### src/rtl/serial_add_arbiter_if.sv
// Request/operand/result bundle between two add requesters and the shared
// bit-serial adder. The master side drives requests; the slave side is the adder.
interface serial_add_arbiter_if #(
    parameter int WIDTH = 8
);
    logic             req0;
    logic [WIDTH-1:0] a0;
    logic [WIDTH-1:0] b0;
    logic             cin0;
    logic             req1;
    logic [WIDTH-1:0] a1;
    logic [WIDTH-1:0] b1;
    logic             cin1;
    logic             gnt0;
    logic             gnt1;
    logic             busy;
    logic             done;
    logic             done_id;
    logic [WIDTH-1:0] sum;
    logic             cout;

    modport master (
        output req0, a0, b0, cin0, req1, a1, b1, cin1,
        input  gnt0, gnt1, busy, done, done_id, sum, cout
    );

    modport slave (
        input  req0, a0, b0, cin0, req1, a1, b1, cin1,
        output gnt0, gnt1, busy, done, done_id, sum, cout
    );
endinterface

### src/rtl/serial_add_arbiter.sv
// Round-robin arbiter in front of a single 1-bit full adder that performs
// LSB-first WIDTH-bit additions for two requesters, one at a time.
module serial_add_arbiter #(
    parameter int WIDTH = 8
) (
    input  logic                 clk,
    input  logic                 rst,
    serial_add_arbiter_if.slave  bus
);
    localparam int CNT_W = (WIDTH < 2) ? 1 : $clog2(WIDTH);
    localparam logic [CNT_W-1:0] LAST_CNT = CNT_W'(WIDTH - 1);

    typedef enum logic [1:0] {
        ST_IDLE = 2'd0,
        ST_RUN  = 2'd1,
        ST_DONE = 2'd2
    } state_t;

    state_t           state_q,  state_d;
    logic [WIDTH-1:0] a_sr_q,   a_sr_d;
    logic [WIDTH-1:0] b_sr_q,   b_sr_d;
    logic [WIDTH-1:0] res_sr_q, res_sr_d;
    logic             carry_q,  carry_d;
    logic [CNT_W-1:0] cnt_q,    cnt_d;
    logic             last_q,   last_d;
    logic             owner_q,  owner_d;
    logic             gnt0_q,   gnt0_d;
    logic             gnt1_q,   gnt1_d;
    logic             busy_q,   busy_d;
    logic             done_q,   done_d;
    logic             done_id_q, done_id_d;
    logic [WIDTH-1:0] sum_q,    sum_d;
    logic             cout_q,   cout_d;

    logic [1:0]       fa_s;
    logic [WIDTH:0]   res_ext_s;
    logic             win0_s;

    // Returns {carry_out, sum} of one full-adder bit.
    function automatic logic [1:0] full_add(input logic a, input logic b, input logic c);
        return {(a & b) | (a & c) | (b & c), a ^ b ^ c};
    endfunction

    // Next-state, datapath sequencing and output pulse generation.
    always_comb begin
        state_d   = state_q;
        a_sr_d    = a_sr_q;
        b_sr_d    = b_sr_q;
        res_sr_d  = res_sr_q;
        carry_d   = carry_q;
        cnt_d     = cnt_q;
        last_d    = last_q;
        owner_d   = owner_q;
        gnt0_d    = 1'b0;
        gnt1_d    = 1'b0;
        busy_d    = busy_q;
        done_d    = 1'b0;
        done_id_d = done_id_q;
        sum_d     = sum_q;
        cout_d    = cout_q;

        fa_s      = full_add(a_sr_q[0], b_sr_q[0], carry_q);
        res_ext_s = {fa_s[0], res_sr_q};
        // Requester 0 wins when alone, or when both ask and 1 was served last.
        win0_s    = bus.req0 & (~bus.req1 | last_q);

        case (state_q)
            ST_IDLE: begin
                if (bus.req0 | bus.req1) begin
                    state_d = ST_RUN;
                    busy_d  = 1'b1;
                    cnt_d   = {CNT_W{1'b0}};
                    owner_d = ~win0_s;
                    last_d  = ~win0_s;
                    if (win0_s) begin
                        a_sr_d  = bus.a0;
                        b_sr_d  = bus.b0;
                        carry_d = bus.cin0;
                        gnt0_d  = 1'b1;
                    end else begin
                        a_sr_d  = bus.a1;
                        b_sr_d  = bus.b1;
                        carry_d = bus.cin1;
                        gnt1_d  = 1'b1;
                    end
                end else begin
                    busy_d = 1'b0;
                end
            end
            ST_RUN: begin
                a_sr_d   = a_sr_q >> 1'b1;
                b_sr_d   = b_sr_q >> 1'b1;
                res_sr_d = res_ext_s[WIDTH:1];
                carry_d  = fa_s[1];
                cnt_d    = cnt_q + CNT_W'(1);
                if (cnt_q == LAST_CNT) begin
                    sum_d     = res_ext_s[WIDTH:1];
                    cout_d    = fa_s[1];
                    done_id_d = owner_q;
                    done_d    = 1'b1;
                    state_d   = ST_DONE;
                end else begin
                    state_d = ST_RUN;
                end
            end
            ST_DONE: begin
                state_d = ST_IDLE;
                busy_d  = 1'b0;
            end
            default: begin
                state_d = ST_IDLE;
                busy_d  = 1'b0;
            end
        endcase
    end

    // State and output registers with synchronous reset.
    always_ff @(posedge clk) begin
        if (rst) begin
            state_q   <= ST_IDLE;
            a_sr_q    <= {WIDTH{1'b0}};
            b_sr_q    <= {WIDTH{1'b0}};
            res_sr_q  <= {WIDTH{1'b0}};
            carry_q   <= 1'b0;
            cnt_q     <= {CNT_W{1'b0}};
            last_q    <= 1'b1;
            owner_q   <= 1'b0;
            gnt0_q    <= 1'b0;
            gnt1_q    <= 1'b0;
            busy_q    <= 1'b0;
            done_q    <= 1'b0;
            done_id_q <= 1'b0;
            sum_q     <= {WIDTH{1'b0}};
            cout_q    <= 1'b0;
        end else begin
            state_q   <= state_d;
            a_sr_q    <= a_sr_d;
            b_sr_q    <= b_sr_d;
            res_sr_q  <= res_sr_d;
            carry_q   <= carry_d;
            cnt_q     <= cnt_d;
            last_q    <= last_d;
            owner_q   <= owner_d;
            gnt0_q    <= gnt0_d;
            gnt1_q    <= gnt1_d;
            busy_q    <= busy_d;
            done_q    <= done_d;
            done_id_q <= done_id_d;
            sum_q     <= sum_d;
            cout_q    <= cout_d;
        end
    end

    assign bus.gnt0    = gnt0_q;
    assign bus.gnt1    = gnt1_q;
    assign bus.busy    = busy_q;
    assign bus.done    = done_q;
    assign bus.done_id = done_id_q;
    assign bus.sum     = sum_q;
    assign bus.cout    = cout_q;
endmodule

### src/flat_wrapper.sv
// flat-port wrapper written by rule: the top's interface ports become plain ports
module serial_add_arbiter_flat 
#(
    parameter int WIDTH = 8
)
  (clk, rst, bus_req0, bus_a0, bus_b0, bus_cin0, bus_req1, bus_a1, bus_b1, bus_cin1, bus_gnt0, bus_gnt1, bus_busy, bus_done, bus_done_id, bus_sum, bus_cout);
  serial_add_arbiter_if #(.WIDTH(WIDTH)) bus_i ();
  input  logic clk;
  input  logic rst;
  input wire logic [$bits(bus_i.req0)-1:0] bus_req0;
  input wire logic [$bits(bus_i.a0)-1:0] bus_a0;
  input wire logic [$bits(bus_i.b0)-1:0] bus_b0;
  input wire logic [$bits(bus_i.cin0)-1:0] bus_cin0;
  input wire logic [$bits(bus_i.req1)-1:0] bus_req1;
  input wire logic [$bits(bus_i.a1)-1:0] bus_a1;
  input wire logic [$bits(bus_i.b1)-1:0] bus_b1;
  input wire logic [$bits(bus_i.cin1)-1:0] bus_cin1;
  output wire logic [$bits(bus_i.gnt0)-1:0] bus_gnt0;
  output wire logic [$bits(bus_i.gnt1)-1:0] bus_gnt1;
  output wire logic [$bits(bus_i.busy)-1:0] bus_busy;
  output wire logic [$bits(bus_i.done)-1:0] bus_done;
  output wire logic [$bits(bus_i.done_id)-1:0] bus_done_id;
  output wire logic [$bits(bus_i.sum)-1:0] bus_sum;
  output wire logic [$bits(bus_i.cout)-1:0] bus_cout;
  assign bus_i.req0 = bus_req0;
  assign bus_i.a0 = bus_a0;
  assign bus_i.b0 = bus_b0;
  assign bus_i.cin0 = bus_cin0;
  assign bus_i.req1 = bus_req1;
  assign bus_i.a1 = bus_a1;
  assign bus_i.b1 = bus_b1;
  assign bus_i.cin1 = bus_cin1;
  assign bus_gnt0 = bus_i.gnt0;
  assign bus_gnt1 = bus_i.gnt1;
  assign bus_busy = bus_i.busy;
  assign bus_done = bus_i.done;
  assign bus_done_id = bus_i.done_id;
  assign bus_sum = bus_i.sum;
  assign bus_cout = bus_i.cout;
  serial_add_arbiter #(.WIDTH(WIDTH)) u_core (.clk(clk), .rst(rst), .bus(bus_i));
endmodule
### config.mk
export PLATFORM = ihp-sg13g2
export DESIGN_NAME = serial_add_arbiter_flat
export DESIGN_NICKNAME = d
export VERILOG_FILES = /design/src/rtl/serial_add_arbiter_if.sv /design/src/rtl/serial_add_arbiter.sv /design/src/flat_wrapper.sv
export SDC_FILE = /design/constraint.sdc
export NUM_CORES = 1
export LEC_CHECK = 0
export ABC_AREA = 1
export BUFFER_PORTS_ARGS = -buffer_cell sg13g2_buf_1
export CAP_MARGIN = 20
export CELL_PAD_IN_SITES_DETAIL_PLACEMENT = 1
export CELL_PAD_IN_SITES_GLOBAL_PLACEMENT = 2
export CORE_ASPECT_RATIO = 1.2
export CORE_MARGIN = 25
export CORE_UTILIZATION = 32
export DETAILED_ROUTE_END_ITERATION = 8
export PLACE_DENSITY_LB_ADDON = 0.1
export SLEW_MARGIN = 20
export SYNTH_ARGS = -nofsm -noshare
export SYNTH_HDL_FRONTEND = slang
export SYNTH_SLANG_ARGS = --single-unit
### constraint.sdc
create_clock -name clk -period 1 [get_ports clk]
set_clock_uncertainty 0.2 [all_clocks]
set_input_delay 0.05 -clock clk [delete_from_list [all_inputs] [get_ports clk]]
set_output_delay 0.05 -clock clk [all_outputs]
set_load 0.03 [all_outputs]
### ihp-sg13g2_excerpts/config.mk
# Excerpt of ihp-sg13g2/config.mk
# A value set with ?= is a default, which the design's own settings replace.
export DONT_USE_CELLS += \
sg13g2_lgcp_1 \
sg13g2_sighold \
sg13g2_slgcp_1 \
sg13g2_dfrbp_2
export IO_PLACER_V ?= Metal2
export IO_PLACER_H ?= Metal3
export CORE_MARGIN ?= 17.5
export PLACE_DENSITY ?= 0.65
export MIN_ROUTING_LAYER    ?= Metal2
export MAX_ROUTING_LAYER    ?= Metal5
### ihp-sg13g2_excerpts/tech.lef
# Excerpt of ihp-sg13g2/lef/sg13g2_tech.lef
LAYER Metal2
  TYPE ROUTING ;
  DIRECTION VERTICAL ;
  PITCH 0.48 ;
  WIDTH 0.20 ;
END Metal2
LAYER Metal3
  TYPE ROUTING ;
  DIRECTION HORIZONTAL ;
  PITCH 0.42 ;
  WIDTH 0.20 ;
END Metal3
LAYER Metal4
  TYPE ROUTING ;
  DIRECTION VERTICAL ;
  PITCH 0.48 ;
  WIDTH 0.20 ;
END Metal4
LAYER Metal5
  TYPE ROUTING ;
  DIRECTION HORIZONTAL ;
  PITCH 0.42 ;
  WIDTH 0.20 ;
END Metal5
# Excerpt of ihp-sg13g2/lef/sg13g2_stdcell.lef
SITE CoreSite
  CLASS CORE ;
  SIZE 0.48 BY 3.78 ;
END CoreSite
### ihp-sg13g2_excerpts/setRC.tcl
# Excerpt of ihp-sg13g2/setRC.tcl
# kohm/um and pF/um, for estimates until the routed wires are extracted.
set_layer_rc -layer Metal2 -resistance 2.53519E-03 -capacitance 1.69121E-04
set_layer_rc -layer Metal3 -resistance 1.54329E-03 -capacitance 1.82832E-04
set_layer_rc -layer Metal4 -resistance 6.31424E-04 -capacitance 1.66454E-04
set_layer_rc -layer Metal5 -resistance 6.84051E-04 -capacitance 8.57431E-05
set_wire_rc -signal -resistance 2.07259E-03 -capacitance 1.73072E-04
set_wire_rc -clock -resistance 2.48603E-03 -capacitance 1.44812E-04
### ihp-sg13g2_excerpts/cells.lib
/* An excerpt, not the whole library; the values are those that the flow read. Cells: for some kinds
   of gate, the type with the most total area after synthesis of run 1. Some cells of the worst
   setup path after synthesis of run 1 are included. Some of that path's arcs have their delay
   table, with only the index points near the path's slews and loads. Other cells, attributes and
   tables are omitted. */
/* ihp-sg13g2/lib/sg13g2_stdcell_typ_1p20V_25C.lib */
library (sg13g2_stdcell_typ_1p20V_25C) {
  delay_model : table_lookup;
  capacitive_load_unit (1,pf);
  leakage_power_unit : "1pW";
  time_unit : "1ns";
  voltage_unit : "1V";
  nom_temperature : 25;
  nom_voltage : 1.2;
  operating_conditions (sg13g2_stdcell_typ_1p20V_25C) {
    process : 1;
    temperature : 25;
    voltage : 1.2;
  }
  lu_table_template (TIMING_DELAY_7x7ds1) {
    variable_1 : input_net_transition;
    variable_2 : total_output_net_capacitance;
  }
  cell (sg13g2_a21oi_1) {
    area : 9.072;
    cell_leakage_power : 114.477;
    pin (Y) {
      direction : "output";
      function : "!((A1*A2)+B1)";
      timing () {
        related_pin : "A2";
        timing_sense : negative_unate;
        timing_type : combinational;
        cell_rise (TIMING_DELAY_7x7ds1) {
          index_1 ("0.0186, 0.0966");
          index_2 ("0.001, 0.0234");
          values ( \
            "0.0549455, 0.186451", \
            "0.0831245, 0.219637" \
          );
        }
      }
    }
    pin (A1) {
      direction : "input";
      capacitance : 0.00301392;
    }
    pin (A2) {
      direction : "input";
      capacitance : 0.00304949;
    }
    pin (B1) {
      direction : "input";
      capacitance : 0.00287829;
    }
  }
  cell (sg13g2_buf_8) {
    area : 23.5872;
    pin (X) {
      direction : "output";
      function : "A";
      timing () {
        related_pin : "A";
        timing_sense : positive_unate;
        timing_type : combinational;
        cell_rise (TIMING_DELAY_7x7ds1) {
          index_1 ("0.0966, 0.174, 0.3294");
          index_2 ("0.001, 0.1872");
          values ( \
            "0.0936785, 0.167695", \
            "0.118276, 0.194256", \
            "0.153844, 0.234287" \
          );
        }
      }
    }
    pin (A) {
      direction : "input";
      capacitance : 0.00856578;
    }
  }
  cell (sg13g2_dfrbpq_1) {
    area : 48.9888;
    cell_leakage_power : 510.516;
    pin (Q) {
      direction : "output";
      function : "IQ";
      timing () {
        related_pin : "CLK";
        timing_sense : non_unate;
        timing_type : rising_edge;
        cell_fall (TIMING_DELAY_7x7ds1) {
          index_1 ("0.0186, 0.0966");
          index_2 ("0.001, 0.0234, 0.039");
          values ( \
            "0.154285, 0.209118, 0.243731", \
            "0.191894, 0.246853, 0.281603" \
          );
        }
      }
    }
    pin (CLK) {
      direction : "input";
      capacitance : 0.00276968;
    }
    pin (D) {
      direction : "input";
      capacitance : 0.00141962;
    }
    pin (RESET_B) {
      direction : "input";
      capacitance : 0.00508666;
    }
    ff (IQ,IQN) {
      clear : "RESET_B'";
      clocked_on : "CLK";
      next_state : "D";
    }
  }
  cell (sg13g2_inv_1) {
    area : 5.4432;
    pin (Y) {
      direction : "output";
      function : "!(A)";
      timing () {
        related_pin : "A";
        timing_sense : negative_unate;
        timing_type : combinational;
        cell_rise (TIMING_DELAY_7x7ds1) {
          index_1 ("0.0186, 0.0966");
          index_2 ("0.001, 0.0234, 0.039");
          values ( \
            "0.0205647, 0.0848969, 0.128137", \
            "0.0398334, 0.127379, 0.172342" \
          );
        }
      }
    }
    pin (A) {
      direction : "input";
      capacitance : 0.00286745;
    }
  }
  cell (sg13g2_nand2b_1) {
    area : 9.072;
    cell_leakage_power : 128.618;
    pin (Y) {
      direction : "output";
      function : "!(!A_N*B)";
    }
    pin (A_N) {
      direction : "input";
      capacitance : 0.00224218;
    }
    pin (B) {
      direction : "input";
      capacitance : 0.00302537;
    }
  }
  cell (sg13g2_nand3_1) {
    area : 9.072;
    pin (Y) {
      direction : "output";
      function : "!(A*B*C)";
      timing () {
        related_pin : "C";
        timing_sense : negative_unate;
        timing_type : combinational;
        cell_fall (TIMING_DELAY_7x7ds1) {
          index_1 ("0.0186, 0.0966, 0.174");
          index_2 ("0.001, 0.0234, 0.039");
          values ( \
            "0.0571511, 0.192513, 0.285443", \
            "0.0828929, 0.223763, 0.317191", \
            "0.099889, 0.250183, 0.344842" \
          );
        }
      }
    }
    pin (A) {
      direction : "input";
      capacitance : 0.00287977;
    }
    pin (B) {
      direction : "input";
      capacitance : 0.00300949;
    }
    pin (C) {
      direction : "input";
      capacitance : 0.00297917;
    }
  }
  cell (sg13g2_nor2_2) {
    area : 10.8864;
    pin (Y) {
      direction : "output";
      function : "!(A+B)";
      timing () {
        related_pin : "B";
        timing_sense : negative_unate;
        timing_type : combinational;
        cell_rise (TIMING_DELAY_7x7ds1) {
          index_1 ("0.0186, 0.0966");
          index_2 ("0.0234, 0.039, 0.0648");
          values ( \
            "0.0993172, 0.144975, 0.219761", \
            "0.133242, 0.179925, 0.255235" \
          );
        }
      }
    }
    pin (A) {
      direction : "input";
      capacitance : 0.00580332;
    }
    pin (B) {
      direction : "input";
      capacitance : 0.00560432;
    }
  }
}
* The excerpt's cells in the synthesized netlist of run 1
** Cells by type
- dfrbpq_1 :: number 45, area of all instances 2204.5 um^2
- a21oi_1 :: number 47, area of all instances 426.4 um^2
- nand2b_1 :: number 34, area of all instances 308.4 um^2
- nand3_1 :: number 26, area of all instances 235.9 um^2
- inv_1 :: number 22, area of all instances 119.8 um^2
- nor2_2 :: number 3, area of all instances 32.7 um^2
- buf_8 :: number 1, area of all instances 23.6 um^2
- other types (15) :: number 72, area of all instances 658.6 um^2
- total :: number 250, area of all instances 4009.8 um^2

* Cell delays on the worst setup path before layout of run 1
No wires, ideal clock.
** Start of the path
- Kind :: reg-to-reg
- Launch clock arrival :: 0.0000 ns
** Arcs
- dfrbpq_1 :: timing arc CLK to Q, edges rise to fall, input transition 0.0000 ns, output load 0.0057 pF, arc delay 0.1568 ns
- inv_1 :: timing arc A to Y, edges fall to rise, input transition 0.0279 ns, output load 0.0148 pF, arc delay 0.0644 ns
- nand2_1 :: timing arc A to Y, edges rise to fall, input transition 0.0686 ns, output load 0.0055 pF, arc delay 0.0658 ns
- nor2_2 :: timing arc B to Y, edges fall to rise, input transition 0.0518 ns, output load 0.0390 pF, arc delay 0.1599 ns
- buf_8 :: timing arc A to X, edges rise to rise, input transition 0.1774 ns, output load 0.0309 pF, arc delay 0.1313 ns
- nand3_1 :: timing arc C to Y, edges rise to fall, input transition 0.0360 ns, output load 0.0030 pF, arc delay 0.0751 ns
- a21oi_1 :: timing arc A2 to Y, edges fall to rise, input transition 0.0524 ns, output load 0.0014 pF, arc delay 0.0696 ns
** End of the path
- Arrival time :: 0.7228 ns
- Required time :: 0.6739 ns
- Path slack :: -0.0490 ns

==> results.md, run 1 <==
- Outcome: complete, but fails checks
- Failing checks: setup timing
- Max-Cap Viols: 0
- Gr busiest metal: Metal2
- Iteration-0 DRC Markers: between 70 and 80
- Final Non-Filler Cells: around 440
- Synth area leader: dfrbpq_1
- First-pass GRT wire length: roughly 15000 um
- Global routing usage on Metal4: 0%
- Distinct cell type count after synthesis: 22
- ANT nets after route: 0
- Metal2 usage: 15.0%
- Crit Path Class: reg -> reg
- Die width: about 150 um
- HP Class: in -> reg
- Placed insts: 378
- Placed inst area: 5030 sq um
- Die H: around 170 um
- Share of cells above drive strength 1: about 16%
- Hold_sp: bus_req0
- CP Capture Type: flip-flop
- P_int: approximately 0.0033 W
- Row count: 32
- WL Metal4: 22 um
- Via Count: ~2100
- Sw Ratio: 18.9%
- Avg Cell Area, Syn: roughly 16 sq um
- Port-buffer cells: slightly above 50
- # Taps: 0
- Critical path origin: u_core.state_q[0]$_SDFFE_PP0P_
- Routed Metal2 length: approximately 6000 um
- Root Driver: buf_4
- Unrepaired setup endpoints after global routing: yes
- Number of iterations in the first detailed-routing pass: 3
- Required @ worst endpoint: 0.90 ns
- Crit share post-route: 108%
- DRC: 0
- Fin. max-slew vios: 0
- YS warnings: 1
- Cell count after synthesis: 250
- Post-Route WL: roughly 9500 um
- # clock sinks: 45
- Reg clk slew, reported paths: 0.05 ns
- Yosys reg bits: 45
- Comb pwr share: between 10% and 20%
- Area Growth Syn to Fin: 50.8%
- Hold Violations, Final: 0
- N_diodes: 0
- Final GP Congestion: approximately 0.47
- Clk buf depth: 2
- Initial antenna violation count: 0
- Period minus WS final: roughly 1.1 ns
- Via density: slightly below 5
- Crit path DAT: 0.97 ns
- CP Launch Type: flip-flop
- RR Startpoint: u_core.state_q[0]$_SDFFE_PP0P_
- Yosys top cell area share: roughly 55%
- Worst-margin pin slew: between 0.15 and 0.2 ns
- Metal3 usage: under 10%
- Total track usage: approximately 5.2%
- Psw: 0.000774 W
- CORE AREA: roughly 12000 sq um
- CTS Buf Count: 9
- IO Pins: 52
- Clk Latency, worst-skew pair: approximately 0.23 ns
- Power share of the clock group: 18.3%
- DP Wirelength: just over 7000 um
- VDD IR max: 9880 uV
- P_leak: about 380 nW
- CTS tree: done
- Max-fanout violation count: 0
- Initial Util: 32.7%
- Largest cells by area after synthesis: dfrbpq_1, a21oi_1, nand2b_1, nand3_1, o21ai_1
- Rel. slew slack: between 90 and 100%
- Fillers: 864
- Final Cell Area: between 6000 and 7000 sq um
- Setup ws final: -0.0760 ns
- Vias in the first global route: roughly 2400
- Drt wl/cell: between 20 and 25 um
- CP Max Fanout: 4
- Seq/Total Area, Yosys: between 50% and 60%
- PD cells: approximately 680 nW/um^2
- Largest net degree at the start of global routing: 9
- Total grt overflow: 0
- Cell Area, Synth: around 4000 sq um
- Metal3 WL: 3610 um
- Fmax: approximately 930 MHz
- Die Footprint: roughly 26000 sq um
- H-tree lvl count: 3
- Setup violators final: 38
- Sequential power share: between 60% and 70%
- Nets: 474
==> layout make-up <==
type,instances,area [sq um],area share (%)
repair buffers,142,1600,26.4
multi-input cells,168,1610,26.7
inverters,25,154,2.55
clock inverters,3,16.3,0.270
clock buffers,9,131,2.16
tie cells,45,327,5.40
flip-flops and latches,45,2210,36.5
==> worst max-delay path, cell delays in order, from the launching register on <==
cell	delay (ns)
dfrbpq_1	0.19
inv_2	0.05
buf_2	0.08
a21oi_2	0.12
buf_8	0.11
nand3_1	0.09
a21oi_1	0.10
==> path summary, 6_finish.rpt <==
check | endpoint | slack [ns] | cells after the start
setup / recovery | u_core.cnt_q[2]$_SDFFE_PP0P_ | -0.08 | 6
hold / removal | u_core.bus.gnt0$_SDFF_PP0_ | 0.008 | 4
setup reg to reg | u_core.cnt_q[2]$_SDFFE_PP0P_ | -0.08 | 6
hold reg to reg | u_core.bus.sum[1]$_SDFFE_PP0P_ | 0.09 | 2
==> synthesized netlist by cell type, drive strengths merged <==
library cell and number:
a21oi 48, nor3 1, nor2b 12, nor2 9, o21ai 22, buf 11, dfrbpq 45, and3 1
inv 25, xnor2 1, nand3 26, nand2b 35, nand2 13, tiehi 1
==> registers in the layout (all words and copies together), names as in the netlist, 2 cells and up <==
register	flops
u_core.b_sr_q	8
u_core.res_sr_q	7
u_core.a_sr_q	8
u_core.bus.sum	8
u_core.state_q	2
u_core.cnt_q	3
==> power by group through the flow <==
stage / Sequential, W / Combinational (W) / Clock, W
3_5_place_dp: 0.00268 / 0.000509 / 0
6_report: 0.00265 / 0.000694 / 0.000747
3_3_place_gp: 0.00267 / 0.000499 / 0
4_1_cts: 0.00265 / 0.000690 / 0.000792
2_1_floorplan: 0.00267 / 0.000312 / 0
5_1_grt: 0.00265 / 0.000773 / 0.000859
==> through the flow <==
stage	utilization [%]	power (W)	worst slack, ns	setup TNS, ns	hold slack [ns]
finish	49.3	0.00409	-0.0760	-2.11	0.00784
global route	49.3	0.00429	-0.169	-5.62	0.00247
CTS	49.2	0.00413	-0.0885	-2.79	0.0165
detailed placement	41.1	0.00319	-0.109	-2.75	0.0779
global placement	41.1	0.00317	-0.107	-1.66	0.0740
floorplan	-	0.00298	-0.00631	-0.0378	0.00930
==> layer usage <==
layer,vias to the layer above,share of wire [%]
Metal1,1193,-
Metal2,908,62
Metal3,2,38
Metal4,0,0.23
Metal5,-,0
==> layout by cell type, fill, tap and decap left out, types with 7 or more instances in the layout <==
cell	count
a21oi_1	37
a21oi_2	11
buf_1	79
buf_2	10
buf_4	15
buf_8	11
dfrbpq_1	44
dlygate4sd3_1	36
inv_1	22
nand2_1	7
nand2b_1	34
nand3_1	26
nor2b_1	8
o21ai_1	22
tiehi	45
==> timing repair <==
action                     CTS  global route
hold buffers                36             0
setup buffers               11             1
setup endpoints to repair   40            45
resized for setup           30             5
pin swaps                   14             6
hold endpoints to repair    21             0
==> kinds of logic (layout without fill, tap and decap cells) <==
logic type,Yosys count,count (layout),share of synthesized area [%]
compound gates,70,70,16.0
xor+xnor,1,1,0.362
buf+inv,36,179,6.70
flops,45,45,55.0
other cells,1,45,0.181
simple gates,97,97,21.8
(Power assumes the default switching activity.)
==> run 2: changes to the inputs <==
--- a/config.mk
+++ b/config.mk
@@ -10,7 +10,7 @@
 export CAP_MARGIN = 20
 export CELL_PAD_IN_SITES_DETAIL_PLACEMENT = 1
 export CELL_PAD_IN_SITES_GLOBAL_PLACEMENT = 2
-export CORE_ASPECT_RATIO = 1.2
+export CORE_ASPECT_RATIO = 2
 export CORE_MARGIN = 25
 export CORE_UTILIZATION = 32
 export DETAILED_ROUTE_END_ITERATION = 8
==> run 2 against run 1 <==
The run still ends with setup timing unresolved. Register-to-register slack got worse by 0.02 ns. Via count decreased by 1.5%. Sequential cell count unchanged. Clock power increased by 51%. Sequential power about the same. First-iteration DRC count increased by 22%. Wire length decreased by 1.2%. Combinational power decreased by 4.5%. Total power increased by 8.9%. Global-route usage about the same. Largest cell class unchanged.
==> results.md, run 2 (synthesized netlist as in run 1, its figures left out) <==
- Vias in the first global route: roughly 2300
- Setup ws final: -0.0952 ns
- Die Footprint: 26900 sq um
- Via density: 4.79
- Most frequent cells in the layout: buf_1, a21oi_1, tiehi, dfrbpq_1, dlygate4sd3_1
- Root Driver: buf_8
- Number of iterations in the first detailed-routing pass: 4
- P_leak: 379 nW
- CORE AREA: between 10000 and 15000 sq um
- Die H: roughly 210 um
- First-pass GRT wire length: 14900 um
- Post-Route WL: 9360 um
- Die width: between 100 and 150 um
- # Taps: 0
- H-tree lvl count: 3
- Fillers: between 800 and 900
- Failing checks: setup timing
- Total grt overflow: 0
- ANT nets after route: 0
- Clk Latency, worst-skew pair: 0.18 ns
- Critical Path End: u_core.bus.sum[2]$_SDFFE_PP0P_
- Fin. max-slew vios: 0
- Critical path origin: u_core.state_q[1]$_SDFFE_PP0P_
- Sequential cell area: 2210 sq um
- VDD IR max: ~6600 uV
- Initial Util: between 30% and 40%
- Reg2reg setup slack: -0.1 ns
- CP Launch Type: flip-flop
- DP Wirelength: approximately 7100 um
- Total power: roughly 0.0045 W
- Reg clk slew, reported paths: approximately 0.030 ns
- CTS tree: done
- Total track usage: between 5 and 6%
- HP Class: in -> reg
- PD cells: 739 nW/um^2
- Outcome: complete, but fails checks
- Max-Cap Viols: 0
- Area Growth Syn to Fin: 50.2%
- Hold Violations, Final: 0
- Max-fanout violation count: 0
- Area of the multi-input gates: 1550 sq um
- CP Max Fanout: 8
- Gr busiest metal: Metal2
- Required @ worst endpoint: approximately 0.86 ns
- Iteration-0 DRC Markers: 90
- # clock sinks: 45
- Leading cell type in the layout, fill and taps excluded: buf_1
- Via Count: 2072
- Largest net degree at the start of global routing: 9
- Final core utilization: 49.7%
- Period minus WS final: around 1.1 ns
- Rel. slew slack: roughly 92%
- CTS Buf Count: 9
- Crit Path Class: reg -> reg
- Metal2 usage: 14.6%
- Drt wl/cell: roughly 22 um
- RR Startpoint: u_core.state_q[1]$_SDFFE_PP0P_
- Crit share post-route: 110%
- Clk buf depth: 2
- N_diodes: 0
- Unrepaired setup endpoints after global routing: yes
- Worst-margin pin slew: between 0.15 and 0.2 ns
- Row count: 41
- R2R depth: 7
- Metal3 usage: under 10%
- IO Pins: 52
- Crit Reg-Reg Endpoint: u_core.bus.sum[2]$_SDFFE_PP0P_
- Final GP Congestion: 0.502
- Share of cells above drive strength 1: 12.9%
- Fmax: around 910 MHz
- CP Capture Type: flip-flop
- DRC: 0
- Setup violators final: 43
- Nets: 470
- Crit path DAT: around 0.95 ns
- Global routing usage on Metal4: 0%
- Port-buffer cells: between 50 and 60
- Initial antenna violation count: 0
==> run 2: cell types whose count changed in the layout (fill, tap and decap cells not counted), moves of 2 or more <==
cell / delta
dfrbpq_1: -2
buf_4: -12
a21oi_1: +9
buf_8: +10
dfrbpq_2: +2
buf_1: +2
nor2b_1: +4
a21oi_2: -9
nor2b_2: -4
buf_2: -3
==> run 2: cell type report <==
class	instances	area share (%)
Timing Repair Buffer	138	25.7
Clock buffer	9	3.52
Multi-Input combinational cell	168	25.7
Inverter	25	2.65
Tie cell	45	5.42
Sequential cell	45	36.7
Clock inverter	3	0.271
==> run 2: worst min-delay path by stage <==
stage                                        start                              to  slack, ns  depth (start not counted)
floorplan                                      rst   u_core.a_sr_q[0]$_SDFFE_PP0P_      0.009                          2
global placement    u_core.bus.sum[6]$_SDFFE_PP0P_  u_core.bus.sum[6]$_SDFFE_PP0P_       0.07                          2
detailed placement  u_core.bus.sum[6]$_SDFFE_PP0P_  u_core.bus.sum[6]$_SDFFE_PP0P_       0.08                          2
CTS                                       bus_req0     u_core.carry_q$_SDFFE_PP0P_       0.03                          5
global route                              bus_req0     u_core.carry_q$_SDFFE_PP0P_       0.05                          5
finish                                    bus_req0     u_core.carry_q$_SDFFE_PP0P_       0.03                          5
==> run 2: repair_timing <==
item	4_1_cts	5_1_grt
setup endpoints to repair	37	44
setup buffers	7	6
gates resized for setup	7	21
pin swaps	4	18
hold buffers	35	0
endpoints found under the hold margin	17	0
==> run 2: critical path: stages (launching register included) <==
cell and delay, ns:
dfrbpq_2 0.19, buf_2 0.08, nor2_2 0.10, buf_2 0.11, nand2_2 0.06, buf_4 0.10
o21ai_1 0.09, a21oi_1 0.04
==> run 2: power breakdown <==
part	internal, W	switching, W	total (W)
Sequential	0.00261	0.0000455	0.00266
Clock	0.000670	0.000463	0.00113
Combinational	0.000357	0.000305	0.000663
==> run 2: stage by stage <==
step	instance area, sq um	setup WS [ns]	std cells	hold slack, ns	TNS, ns
6_report	6020	-0.0952	433	0.0288	-2.29
5_1_grt	6020	-0.151	433	0.0499	-4.90
4_1_cts	5890	-0.0724	427	0.0287	-1.35
3_5_place_dp	5000	-0.0742	373	0.0758	-1.24
3_3_place_gp	5000	-0.0530	373	0.0737	-0.543
2_1_floorplan	4360	-0.00631	294	0.00930	-0.0378
==> run 2: metal layers <==
| layer | wire length [um] | part of all wire [%] | up-vias |
|---|---|---|---|
| Metal5 | 0 | 0 | - |
| Metal4 | 42 | 0.45 | 0 |
| Metal3 | 3460 | 37 | 8 |
| Metal2 | 5860 | 63 | 881 |
| Metal1 | - | - | 1183 |
==> run 3: changes to the inputs <==
--- a/config.mk
+++ b/config.mk
@@ -15,6 +15,7 @@
 export CORE_UTILIZATION = 32
 export DETAILED_ROUTE_END_ITERATION = 8
 export PLACE_DENSITY_LB_ADDON = 0.1
+export REMOVE_ABC_BUFFERS = 1
 export SLEW_MARGIN = 20
 export SYNTH_ARGS = -nofsm -noshare
 export SYNTH_HDL_FRONTEND = slang
==> run 3 against run 2 <==
The flow still finishes with violations (setup timing). Worst setup slack worse by 0.015 ns. Global-route usage rose by 0.17 points. Via count up 0.63%. Largest cell class unchanged.
==> results.md, run 3 (synthesized netlist as in run 1, its figures left out) <==
- Sequential cell area: 2210 sq um
- Die Footprint: between 20000 and 30000 sq um
- DRC: 0
- Final GP Congestion: between 0.4 and 0.5
- Initial antenna violation count: 0
- Number of iterations in the first detailed-routing pass: 4
- # Taps: 0
- Die H: 208 um
- Reg clk slew, reported paths: about 0.030 ns
- HP Class: in -> reg
- Drt wl/cell: 22.4 um
- Most frequent cells in the layout: buf_1, tiehi, dfrbpq_1, nand2b_1, dlygate4sd3_1
- Via density: roughly 4.8
- CORE AREA: approximately 12000 sq um
- CP Launch Type: flip-flop
- Fin. max-slew vios: 0
- Required @ worst endpoint: 0.86 ns
- Crit share post-route: 111%
- Sequential power share: 58.8%
- Area of the multi-input gates: 1690 sq um
- Root Driver: buf_8
- Via Count: roughly 2100
- Comb pwr share: between 10% and 20%
- Post-Route WL: approximately 10000 um
- Area Growth Syn to Fin: 55.1%
- Sw Ratio: between 10% and 20%
- Iteration-0 DRC Markers: between 100 and 150
- Outcome: complete, but fails checks
- Share of cells above drive strength 1: approximately a fifth
- Port-buffer cells: a little over 50
- H-tree lvl count: 3
- Max-Cap Viols: 0
- Clk buf depth: 2
- DP Wirelength: between 7000 and 8000 um
- Final core utilization: 51.3%
- ANT nets after route: 0
- Initial Util: between 30 and 40%
- Leading cell type in the layout, fill and taps excluded: buf_1
- P_int: 0.00367 W
- Failing checks: setup timing
- Crit path DAT: 0.97 ns
- Crit Path Class: reg -> reg
- Setup ws final: -0.111 ns
- Total grt overflow: 0
- CP Capture Type: flip-flop
- Row count: approximately 40
- CTS tree: done
- P_leak: approximately 370 nW
- CP Max Fanout: 5
- IO Pins: between 50 and 60
- Unrepaired setup endpoints after global routing: yes
- # clock sinks: 45
- Fillers: roughly 850
- First-pass GRT wire length: between 15000 and 20000 um
- PD cells: approximately 730 nW/um^2
- VDD IR max: 8460 uV
- Vias in the first global route: between 2000 and 2500
- Setup violators final: 42
- DP Worst Slack: -0.135 ns
- Worst-margin pin slew: ~0.22 ns
- Final Non-Filler Cells: 438
- Psw: 0.000855 W
- Die width: between 100 and 150 um
- Total track usage: around 5.4%
- Worst hold slack: 0.0231 ns
- Fmax: 900 MHz
- Rel. slew slack: between 90% and 100%
- CTS Buf Count: 9
- Max-fanout violation count: 0
- Largest net degree at the start of global routing: 9
- Hold Violations, Final: 0
- Clk Latency, worst-skew pair: ~0.18 ns
- Placed insts: between 300 and 400
- Nets: between 400 and 500
- N_diodes: 0
- Power share of the clock group: 25.1%
- Period minus WS final: 1.11 ns
-- run 3: changes by cell type in the layout (fill, tap and decap cells not counted), moves of 4 or more --
cell	change
a21oi_2	+18
a21oi_1	-18
buf_2	+4
nor2b_1	-11
nor2b_2	+11
-- run 3: power groups by stage --
| stage | Clock, W | Sequential, W | Combinational, W |
|---|---|---|---|
| after floorplan | 0 | 0.00267 | 0.000271 |
| after global placement | 0 | 0.00267 | 0.000485 |
| after detailed placement | 0 | 0.00267 | 0.000493 |
| after CTS | 0.00118 | 0.00266 | 0.000679 |
| after global routing | 0.00125 | 0.00267 | 0.000799 |
| final | 0.00114 | 0.00266 | 0.000726 |
-- run 3: layout make-up --
cell class,instances,share of cell area [%]
repair buffers,143,25.9
tie cells,45,5.25
flip-flops and latches,45,35.5
clock buffers,9,3.41
multi-input cells,168,27.3
clock inverters,3,0.263
inverters,25,2.42
-- run 3: final timing paths --
kind / slack [ns] / cells past startpoint / to / from
hold / removal: 0.02 / 3 / u_core.b_sr_q[0]$_SDFFE_PP0P_ / rst
hold reg to reg: 0.08 / 2 / u_core.bus.sum[6]$_SDFFE_PP0P_ / u_core.bus.sum[6]$_SDFFE_PP0P_
setup / recovery: -0.11 / 6 / u_core.bus.sum[2]$_SDFFE_PP0P_ / u_core.state_q[0]$_SDFFE_PP0P_
setup reg to reg: -0.11 / 6 / u_core.bus.sum[2]$_SDFFE_PP0P_ / u_core.state_q[0]$_SDFFE_PP0P_
-- run 3: per-layer routing --
layer	vias up	GRT usage (%)	wire [um]
Metal5	-	0	0
Metal1	1198	-	-
Metal3	24	7.05	3550
Metal2	863	15.3	6110
Metal4	0	0	157
-- run 3: critical path: stages, from the launching register on --
cell,delay [ns]
dfrbpq_1,0.19
inv_2,0.05
nor2_2,0.14
nand2_2,0.15
buf_2,0.12
o21ai_1,0.09
a21oi_1,0.05
-- run 3: stage by stage --
stage	area, sq um	total power, W	setup TNS (ns)
after global routing	6220	0.00472	-5.41
final	6220	0.00452	-2.73
after CTS	6090	0.00451	-2.19
after global placement	4990	0.00316	-2.12
after floorplan	4200	0.00294	-4.21
after detailed placement	4990	0.00317	-3.00
-- run 3: repair_timing --
item	in CTS	in global routing
pin swaps	26	19
setup buffers	12	5
resized for setup	50	22
hold endpoints to repair	17	0
hold buffers	34	0
endpoints found under the setup margin	45	45
